`config.mk`:
```
export PLATFORM = asap7
export DESIGN_NAME = output_port_allocator_flat
export DESIGN_NICKNAME = d
export VERILOG_FILES = /design/src/rtl/router_pkg.sv /design/src/rtl/output_port_allocator_if.sv /design/src/rtl/output_port_allocator_rr_arbiter.sv /design/src/rtl/output_port_allocator.sv /design/src/flat_wrapper.sv
export SDC_FILE = /design/constraint.sdc
export NUM_CORES = 1
export LEC_CHECK = 0
export ABC_AREA = 1
export BUFFER_PORTS_ARGS = -buffer_cell BUFx2_ASAP7_75t_R
export CAP_MARGIN = 20
export CORE_MARGIN = 0.75
export CORE_UTILIZATION = 45
export CORNER = BC
export DETAILED_ROUTE_END_ITERATION = 7
export GPL_ROUTABILITY_DRIVEN = 0
export PLACE_DENSITY = 0.71
export SETUP_SLACK_MARGIN = 20.0
export SKIP_CTS_REPAIR_TIMING = 1
export SLEW_MARGIN = 20
export SYNTH_ARGS = -nofsm -noshare
export SYNTH_HDL_FRONTEND = slang
export SYNTH_SLANG_ARGS = --single-unit
```
`constraint.sdc`:
```
# times in ps, capacitances in fF
create_clock -name clk -period 320 [get_ports clk]
set_input_delay 16 -clock clk [delete_from_list [all_inputs] [get_ports clk]]
set_output_delay 16 -clock clk [all_outputs]
set_load 2 [all_outputs]
```
`src/rtl/router_pkg.sv`:
```
// Shared router types: port directions, flit layout and allocator state encoding.
package router_pkg;

   localparam int NUM_OF_PORTS = 5;
   localparam int PORT_W       = $clog2(NUM_OF_PORTS);

   typedef enum logic [2:0] {LOCAL, NORTH, EAST, SOUTH, WEST} PORT_T;

   typedef enum logic [1:0] {
      HEAD_FLIT = 2'd0,
      BODY_FLIT = 2'd1,
      TAIL_FLIT = 2'd2
   } FLIT_TYPE_T;

   typedef struct packed {
      FLIT_TYPE_T flit_type;
      PORT_T      dst_port;
      logic [1:0] vc_id;
   } flit_head_t;

   typedef struct packed {
      flit_head_t  head;
      logic [31:0] data;
   } router_pipeline_bus_t;

   typedef enum logic {A_IDLE, A_LOCKED} ALLOC_STATE_T;

endpackage

```
`src/rtl/output_port_allocator_if.sv`:
```
// Switch-side request/grant, flit and credit signals of one output port allocator.
interface output_port_allocator_if
   import router_pkg::*;
#(
   parameter int CREDIT_W = 3
);

   logic [NUM_OF_PORTS-1:0] i_outport_req;
   logic [NUM_OF_PORTS-1:0] o_outport_ack;
   router_pipeline_bus_t    i_s2o;
   logic                    i_s2o_valid;
   router_pipeline_bus_t    o_link_flit;
   logic                    o_link_valid;
   logic                    i_credit_return;
   logic [CREDIT_W-1:0]     o_credits;
   logic                    o_busy;
   logic                    o_credit_err;

   modport master (
      output i_outport_req, i_s2o, i_s2o_valid, i_credit_return,
      input  o_outport_ack, o_link_flit, o_link_valid, o_credits, o_busy, o_credit_err
   );

   modport slave (
      input  i_outport_req, i_s2o, i_s2o_valid, i_credit_return,
      output o_outport_ack, o_link_flit, o_link_valid, o_credits, o_busy, o_credit_err
   );

endinterface

```
`src/rtl/output_port_allocator_rr_arbiter.sv`:
```
// Combinational round-robin arbiter: first set request at or above ptr, wrapping modulo N.
module rr_arbiter #(
   parameter int N     = 4,
   parameter int PTR_W = (N > 1) ? $clog2(N) : 1
) (
   input  logic [N-1:0]     req,
   input  logic [PTR_W-1:0] ptr,
   output logic [N-1:0]     gnt,
   output logic             gnt_valid
);

   logic [PTR_W-1:0] idx;

   always_comb begin
      gnt       = '0;
      gnt_valid = 1'b0;
      idx       = '0;
      for (int i = 0; i < N; i++) begin
         idx = PTR_W'((int'(ptr) + i) % N);
         if (!gnt_valid && req[idx]) begin
            gnt[idx]  = 1'b1;
            gnt_valid = 1'b1;
         end
      end
   end

endmodule

```
`src/rtl/output_port_allocator.sv`:
```
// Per-output arbiter and link driver: locks one input for a whole packet, forwards
// its flits onto the link and gates everything on downstream credits.
module output_port_allocator
   import router_pkg::*;
#(
   parameter PORT_T PORT_ID   = LOCAL,
   parameter int    BUF_DEPTH = 4,
   parameter int    CREDIT_W  = $clog2(BUF_DEPTH + 1)
) (
   input logic                    clk,
   input logic                    rst,
   output_port_allocator_if.slave bus
);

   localparam logic [CREDIT_W-1:0] FULL = CREDIT_W'(BUF_DEPTH);

   ALLOC_STATE_T            state, next_state;
   logic [PORT_W-1:0]       owner, next_owner;
   logic [PORT_W-1:0]       rr_ptr, next_rr_ptr;
   logic [CREDIT_W-1:0]     credits;
   router_pipeline_bus_t    link_flit;
   logic                    link_valid;
   logic                    credit_err;
   logic [NUM_OF_PORTS-1:0] arb_gnt;
   logic                    arb_valid;
   logic [PORT_W-1:0]       gnt_idx;
   logic [NUM_OF_PORTS-1:0] ack;
   logic                    has_credit;
   logic                    accept;

   // Hierarchy tag so a debugger shows which direction this instance drives.
   if (PORT_ID == LOCAL) begin : g_tag_local_sink
   end else begin : g_tag_link
   end

   rr_arbiter #(
      .N     (NUM_OF_PORTS),
      .PTR_W (PORT_W)
   ) u_arb (
      .req       (bus.i_outport_req),
      .ptr       (rr_ptr),
      .gnt       (arb_gnt),
      .gnt_valid (arb_valid)
   );

   assign has_credit = (credits != '0);
   assign accept     = (state == A_LOCKED) && bus.i_s2o_valid && has_credit;

   always_comb begin
      gnt_idx = '0;
      for (int k = 0; k < NUM_OF_PORTS; k++) begin
         if (arb_gnt[k]) gnt_idx = PORT_W'(k);
      end
   end

   // Ack comes only from registered state, so a request never reaches ack in the same cycle.
   always_comb begin
      ack = '0;
      for (int k = 0; k < NUM_OF_PORTS; k++) begin
         if (state == A_LOCKED && owner == PORT_W'(k) && has_credit) ack[k] = 1'b1;
      end
   end

   always_comb begin
      next_state  = state;
      next_owner  = owner;
      next_rr_ptr = rr_ptr;
      case (state)
         A_IDLE: begin
            if (arb_valid && has_credit) begin
               next_state = A_LOCKED;
               next_owner = gnt_idx;
            end
         end
         A_LOCKED: begin
            if (accept && bus.i_s2o.head.flit_type == TAIL_FLIT) begin
               next_state  = A_IDLE;
               next_rr_ptr = (owner == PORT_W'(NUM_OF_PORTS - 1)) ? '0 : owner + PORT_W'(1);
            end
         end
         default: next_state = A_IDLE;
      endcase
   end

   always_ff @(posedge clk or posedge rst) begin
      if (rst) begin
         state      <= A_IDLE;
         owner      <= '0;
         rr_ptr     <= '0;
         credits    <= FULL;
         link_flit  <= '0;
         link_valid <= 1'b0;
         credit_err <= 1'b0;
      end else begin
         state      <= next_state;
         owner      <= next_owner;
         rr_ptr     <= next_rr_ptr;
         link_valid <= accept;
         if (accept) link_flit <= bus.i_s2o;
         // A return and an accept in the same cycle cancel; a return into a full counter is an error.
         case ({accept, bus.i_credit_return})
            2'b10: credits <= credits - CREDIT_W'(1);
            2'b01: begin
               if (credits == FULL) credit_err <= 1'b1;
               else                 credits    <= credits + CREDIT_W'(1);
            end
            default: ;
         endcase
      end
   end

   assign bus.o_outport_ack = ack;
   assign bus.o_link_flit   = link_flit;
   assign bus.o_link_valid  = link_valid;
   assign bus.o_credits     = credits;
   assign bus.o_busy        = (state == A_LOCKED);
   assign bus.o_credit_err  = credit_err;

endmodule
```
`src/flat_wrapper.sv`:
```
// flat-port wrapper written by rule: the top's interface ports become plain ports
module output_port_allocator_flat import router_pkg::*;
#(
   parameter PORT_T PORT_ID   = LOCAL,
   parameter int    BUF_DEPTH = 4,
   parameter int    CREDIT_W  = $clog2(BUF_DEPTH + 1)
)
  (clk, rst, bus_i_outport_req, bus_i_s2o, bus_i_s2o_valid, bus_i_credit_return, bus_o_outport_ack, bus_o_link_flit, bus_o_link_valid, bus_o_credits, bus_o_busy, bus_o_credit_err);
  output_port_allocator_if #(.CREDIT_W(CREDIT_W)) bus_i ();
  input logic clk;
  input logic rst;
  input wire logic [$bits(bus_i.i_outport_req)-1:0] bus_i_outport_req;
  input wire logic [$bits(bus_i.i_s2o)-1:0] bus_i_s2o;
  input wire logic [$bits(bus_i.i_s2o_valid)-1:0] bus_i_s2o_valid;
  input wire logic [$bits(bus_i.i_credit_return)-1:0] bus_i_credit_return;
  output wire logic [$bits(bus_i.o_outport_ack)-1:0] bus_o_outport_ack;
  output wire logic [$bits(bus_i.o_link_flit)-1:0] bus_o_link_flit;
  output wire logic [$bits(bus_i.o_link_valid)-1:0] bus_o_link_valid;
  output wire logic [$bits(bus_i.o_credits)-1:0] bus_o_credits;
  output wire logic [$bits(bus_i.o_busy)-1:0] bus_o_busy;
  output wire logic [$bits(bus_i.o_credit_err)-1:0] bus_o_credit_err;
  assign bus_i.i_outport_req = bus_i_outport_req;
  assign bus_i.i_s2o = bus_i_s2o;
  assign bus_i.i_s2o_valid = bus_i_s2o_valid;
  assign bus_i.i_credit_return = bus_i_credit_return;
  assign bus_o_outport_ack = bus_i.o_outport_ack;
  assign bus_o_link_flit = bus_i.o_link_flit;
  assign bus_o_link_valid = bus_i.o_link_valid;
  assign bus_o_credits = bus_i.o_credits;
  assign bus_o_busy = bus_i.o_busy;
  assign bus_o_credit_err = bus_i.o_credit_err;
  output_port_allocator #(.PORT_ID(PORT_ID), .BUF_DEPTH(BUF_DEPTH), .CREDIT_W(CREDIT_W)) u_core (.clk(clk), .rst(rst), .bus(bus_i));
endmodule
```
==> results of run 1 <==
## worst max-delay path: stages, from the launching register on
cell and delay, ps:
DFFASRHQNx1 68, XOR2x2 47, NAND2x2 12, NAND2x1 8, OAI21x1 19, NOR2x2 17, NAND2x2 19, NOR2x2 21
NAND2x2 14, OAI21x1 19, AND2x2 23, AOI21x1 9
## registers in the layout, indices dropped and copies added, names as in the netlist
signal,cells
u_core.bus.o_credits,3
u_core.owner,3
u_core.bus.o_busy,1
u_core.rr_ptr,3
u_core.bus.o_link_valid,1
u_core.bus.o_link_flit,39
u_core.bus.o_credit_err,1
## area by class of cell
class | count | area (um2) | area share
repair buffers | 185 | 13.7 | 0.215
multi-input cells | 214 | 21.9 | 0.343
clock buffers | 7 | 0.671 | 0.0105
inverters | 79 | 3.60 | 0.0566
tie cells | 51 | 2.23 | 0.0351
well taps | 74 | 2.16 | 0.0339
flip-flops and latches | 51 | 19.3 | 0.304
clock inverters | 1 | 0.0875 | 0.00137
## synthesized netlist by cell type
cell type	count
NOR2x2	4
NAND2x1	16
NOR3x1	6
BUFx4f	1
BUFx6f	2
AO22x1	1
OAI22x1	2
AND2x2	6
AOI21x1	16
NAND2x2	4
INVx3	3
INVx2	4
AND5x1	1
AO21x1	49
OA211x2	1
OAI21x1	19
OA21x2	2
INVx1	72
XNOR2x2	2
AND3x1	10
TIEHIx1	1
NAND3x1	7
NOR2x1	64
BUFx2	10
DFFASRHQNx1	51
XOR2x2	4
## power breakdown
part / internal [mW] / switching, mW
sequential: 0.407 / 0.101
clock: 0.0487 / 0.0743
combinational: 0.493 / 0.696
total: 0.948 / 0.871
## logic make-up after synthesis
family	synth area share
simple gates	0.256
buf+inv	0.103
compound gates	0.198
flops	0.421
xor+xnor	0.0209
other cells	0.000952
## metal layers
metal / global-route usage / up-vias / share of wire
M4: 0.0228 / 63 / 0.087
M2: 0.182 / 1916 / 0.36
M5: 0.0285 / 0 / 0.056
M3: 0.153 / 218 / 0.50
M7: 0 / - / 0
M1: - / 1507 / -
M6: 0 / 0 / 0
## final timing paths
check,slack [ps],startpoint,end,cells after the start
worst min-delay path,6,bus_i_s2o[28],u_core.bus.o_link_flit[28],4
worst max-delay path,28,u_core.rr_ptr[2],u_core.owner[1],11
min in group asynchronous,8,rst,u_core.bus.o_link_flit[31],2
worst max register to register,28,u_core.rr_ptr[2],u_core.owner[1],11
worst min register to register,49,u_core.bus.o_credit_err,u_core.bus.o_credit_err,2
max in group asynchronous,225,rst,u_core.bus.o_link_flit[2],3
==> metrics.cfg, run 1 <==
[sta]
hold_viol=0
fmax_mhz=3430
period_needed_ps=292
finalSetupViolCount=0
tns_ps=0
rsz0062_at_grt=no
finClkSkew_ps=5.29
finalWorstSetupSlack_ps=28.4
maxSlewViolCount=0
holdWs_ps=5.82
worstMarginPinSlew_ps=163
finalCritPeriodShare=0.911
relSlewSlack=0.490

[drt]
wl_per_cell_um=1.41
first_iter_violations=45
route.m3.wl_um=467
dr_wl_m4_um=81
wl_m2_um=331
routed_wirelength_um=932
ant_nets=0
vias_per_cell=5.60
vias=3704
dr.pass1.iters=5
drc=0

[final_layout]
drive_gt1_frac=0.381
layout_commonest_cell=BUFx2
nets=635
n_fill_cell=518
stdcell_count=662
antenna_cells=0
syn2layout_area_growth_pct=38.5
final_cell_mix=BUFx2, INVx1, NOR2x1
utilization=0.631
design_area_um2=63.6

[cts]
htree_levels=2
cts_tree=done
clock_path_buffers=2
root_buffer=BUFx2
insertion_delay_ps=42
cts_sinks=51
cts_buffers=5
path_clk_slew_ps=34

[synth]
synth_top_area_share=0.421
avgSynthCellArea_um2=0.128
ys.warnings.count=1
synthCells=358
syn_area_um2=46.0
synth.area.top_cells=DFFASRHQNx1, NOR2x1, AO21x1
synth_largest_area_cell=DFFASRHQNx1
synth-seq-area-share=0.421
ys_ff_latch=51
yosys.cell_types.count=26

[die]
fp.dieH_um=11.6
start_util=0.456
die_w_um=11.6
ioPinCount=98
rows=37
design.core.area_um2=101
fp.dieArea_um2=135

[worst_hold_path]
hold_class=input port to flop

[setup_path]
cp_data_required_time_ps=351
path_class=flop to flop
end_kind=flop
cp_data_arrival_time_ps=322
cp-start-kind=flop
cp_max_fo=9

[global_route]
overflow=0
grt_pass1_vias=3164
grt_max_degree=60
grt_pass1_wl_mm=1.42
grtUsageTotal=0.0783

[placement]
place_inst=571
place_ws_ps=25.1
placed_cell_area_um2=56.7
hpwl_um=675
io_buffers=97

[run_status]
outcome=completed

[power_and_ir_drop]
irDropWorstVdd_uv=7710
power_density_nw_per_um2=28600
totalPowerFinal_mw=1.82
power.leakage_nw=29.9

[flow_run]
drv_cap=0

Power figures use the tool's default switching activity.
==> run 2, diff against run 1 <==
--- a/config.mk
+++ b/config.mk
@@ -13,8 +13,8 @@
 export CORNER = BC
 export DETAILED_ROUTE_END_ITERATION = 7
 export GPL_ROUTABILITY_DRIVEN = 0
-export PLACE_DENSITY = 0.71
-export SETUP_SLACK_MARGIN = 20.0
+export PLACE_DENSITY_LB_ADDON = 0.15
+export SETUP_SLACK_MARGIN = 50.0
 export SKIP_CTS_REPAIR_TIMING = 1
 export SLEW_MARGIN = 20
 export SYNTH_ARGS = -nofsm -noshare
==> run 2 against run 1 <==
Net effect: die area is the same; non-clock buffer count is 23 higher; sequential share of layout area fell by 1.3 points.
==> metrics.cfg, run 2 (same netlist as run 1, synthesis figures left out) <==
[global_route]
grtUsageTotal=0.0791  ; was 0.0783
grt_max_degree=80  ; was 60
overflow=0  ; unchanged
grt_pass1_wl_mm=1.40  ; was 1.42 mm
grt_pass1_vias=3162  ; was 3164

[final_layout]
antenna_cells=0  ; unchanged
largest_register_ffs=39  ; unchanged
syn2layout_area_growth_pct=44.7  ; was 38.5%
stdcell_count=684  ; was 662
layout_commonest_cell=BUFx2  ; unchanged
drive_gt1_frac=0.413  ; was 0.381
nets=658  ; was 635
final_cell_mix=BUFx2, INVx1, NOR2x1  ; unchanged

[sta]
period_needed_ps=272  ; was 292 ps
hold_viol=0  ; unchanged
finalCritPeriodShare=0.850  ; was 0.911
tns_ps=0  ; unchanged
worstMarginPinSlew_ps=157  ; was 163 ps
fmax_mhz=3680  ; was 3430 MHz
finalSetupViolCount=0  ; unchanged
rsz0062_at_grt=yes  ; was no
finalWorstSetupSlack_ps=48.1  ; was 28.4 ps
finClkSkew_ps=4.73  ; was 5.29 ps
relSlewSlack=0.510  ; was 0.490
maxSlewViolCount=0  ; unchanged

[drt]
dr_wl_m4_um=88  ; was 81 um
dr.pass1.iters=3  ; was 5
vias_per_cell=5.61  ; was 5.60
first_iter_violations=37  ; was 45
routed_wirelength_mm=1.01  ; was 932 um
vias=3834  ; was 3704
wl_per_cell_um=1.48  ; was 1.41 um
ant_nets=0  ; unchanged
wl_m2_um=352  ; was 331 um
drc=0  ; unchanged
route.m3.wl_um=527  ; was 467 um

[run_status]
outcome=completed  ; unchanged

[setup_path]
reg2reg_slack_ps=48  ; was 28 ps
path_class=flop to flop  ; unchanged
r2r_start=u_core.rr_ptr[1]  ; was u_core.rr_ptr[2]
cp_data_arrival_time_ps=301  ; was 322 ps
cp-start-kind=flop  ; unchanged
r2r_end=u_core.owner[1]  ; unchanged
cp_max_fo=6  ; was 9
r2r_cells=12  ; was 11
end_kind=flop  ; unchanged
cp_data_required_time_ps=349  ; was 351 ps

[die]
fp.dieArea_um2=135  ; unchanged
fp.dieH_um=11.6  ; unchanged
rows=37  ; unchanged
die_w_um=11.6  ; unchanged
design.core.area_um2=101  ; unchanged
start_util=0.456  ; unchanged
ioPinCount=98  ; unchanged

[flow_run]
drv_cap=0  ; unchanged

[cts]
clock_path_buffers=2  ; unchanged
root_buffer=BUFx2  ; unchanged
insertion_delay_ps=42  ; about the same
path_clk_slew_ps=35  ; was 34 ps
cts_sinks=51  ; unchanged
cts_buffers=5  ; unchanged
cts_tree=done  ; unchanged
htree_levels=2  ; unchanged

[placement]
place_inst=570  ; was 571
hpwl_um=682  ; was 675 um
place_ws_ps=25.3  ; was 25.1 ps
io_buffers=97  ; unchanged

[power_and_ir_drop]
power_density_nw_per_um2=30100  ; was 28600 nW/um2
power.leakage_nw=32.7  ; was 29.9 nW
irDropWorstVdd_uv=8460  ; was 7710 uV
totalPowerFinal_mw=2.00  ; was 1.82 mW

[worst_hold_path]
hold_class=input port to async pin  ; was input port to flop

run 2: how the worst max path moves through the flow:
stage                          start         endpoint  slack (ps)
floorplan           u_core.rr_ptr[2]  u_core.owner[0]          58
global placement    u_core.rr_ptr[0]  u_core.owner[0]          32
detailed placement  u_core.rr_ptr[0]  u_core.owner[0]          25
CTS                 u_core.rr_ptr[0]  u_core.owner[1]          18
global route        u_core.rr_ptr[1]  u_core.owner[1]          40
finish              u_core.rr_ptr[1]  u_core.owner[1]          48
run 2: final cells by class:
class,count,area [um2]
clock buffers,6,0.598
tie cells,51,2.23
repair buffers,208,16.2
multi-input cells,214,22.3
inverters,79,3.60
flip-flops and latches,51,19.3
well taps,74,2.16
fillers,537,34.4
clock inverters,1,0.102
run 2: metrics by stage:
stage / instance area [um2] / hold slack, ps / util
global placement: 56.7 / 30.8 / 0.562
detailed placement: 56.7 / 31.0 / 0.562
finish: 66.5 / 1.20 / 0.659
global route: 66.5 / 1.57 / 0.659
floorplan: 48.1 / 18.9 / -
CTS: 57.4 / -19.8 / 0.569
run 2: routing by layer:
layer,vias up,part of all wire,GRT usage
M4,62,0.087,0.0281
M3,208,0.52,0.156
M7,-,0,0
M2,2013,0.35,0.178
M6,0,0,0
M1,1551,-,-
M5,0,0.042,0.0267
run 2: worst max-delay path, stage by stage, from the launching register on:
cell         delay [ps]
DFFASRHQNx1          63
NAND2x2              23
NOR2x2               17
NOR2x2               10
NAND2x1               9
OAI21x1              19
NOR2x2               18
NAND2x2              16
NOR2x2               16
NAND2x2              13
OAI21x1              19
AND2x2               22
AOI21x1               9
run 2: where the power goes:
part           total (mW)  switching, mW  internal, mW
sequential          0.505         0.0988         0.407
combinational        1.37          0.753         0.621
clock               0.123         0.0772        0.0457
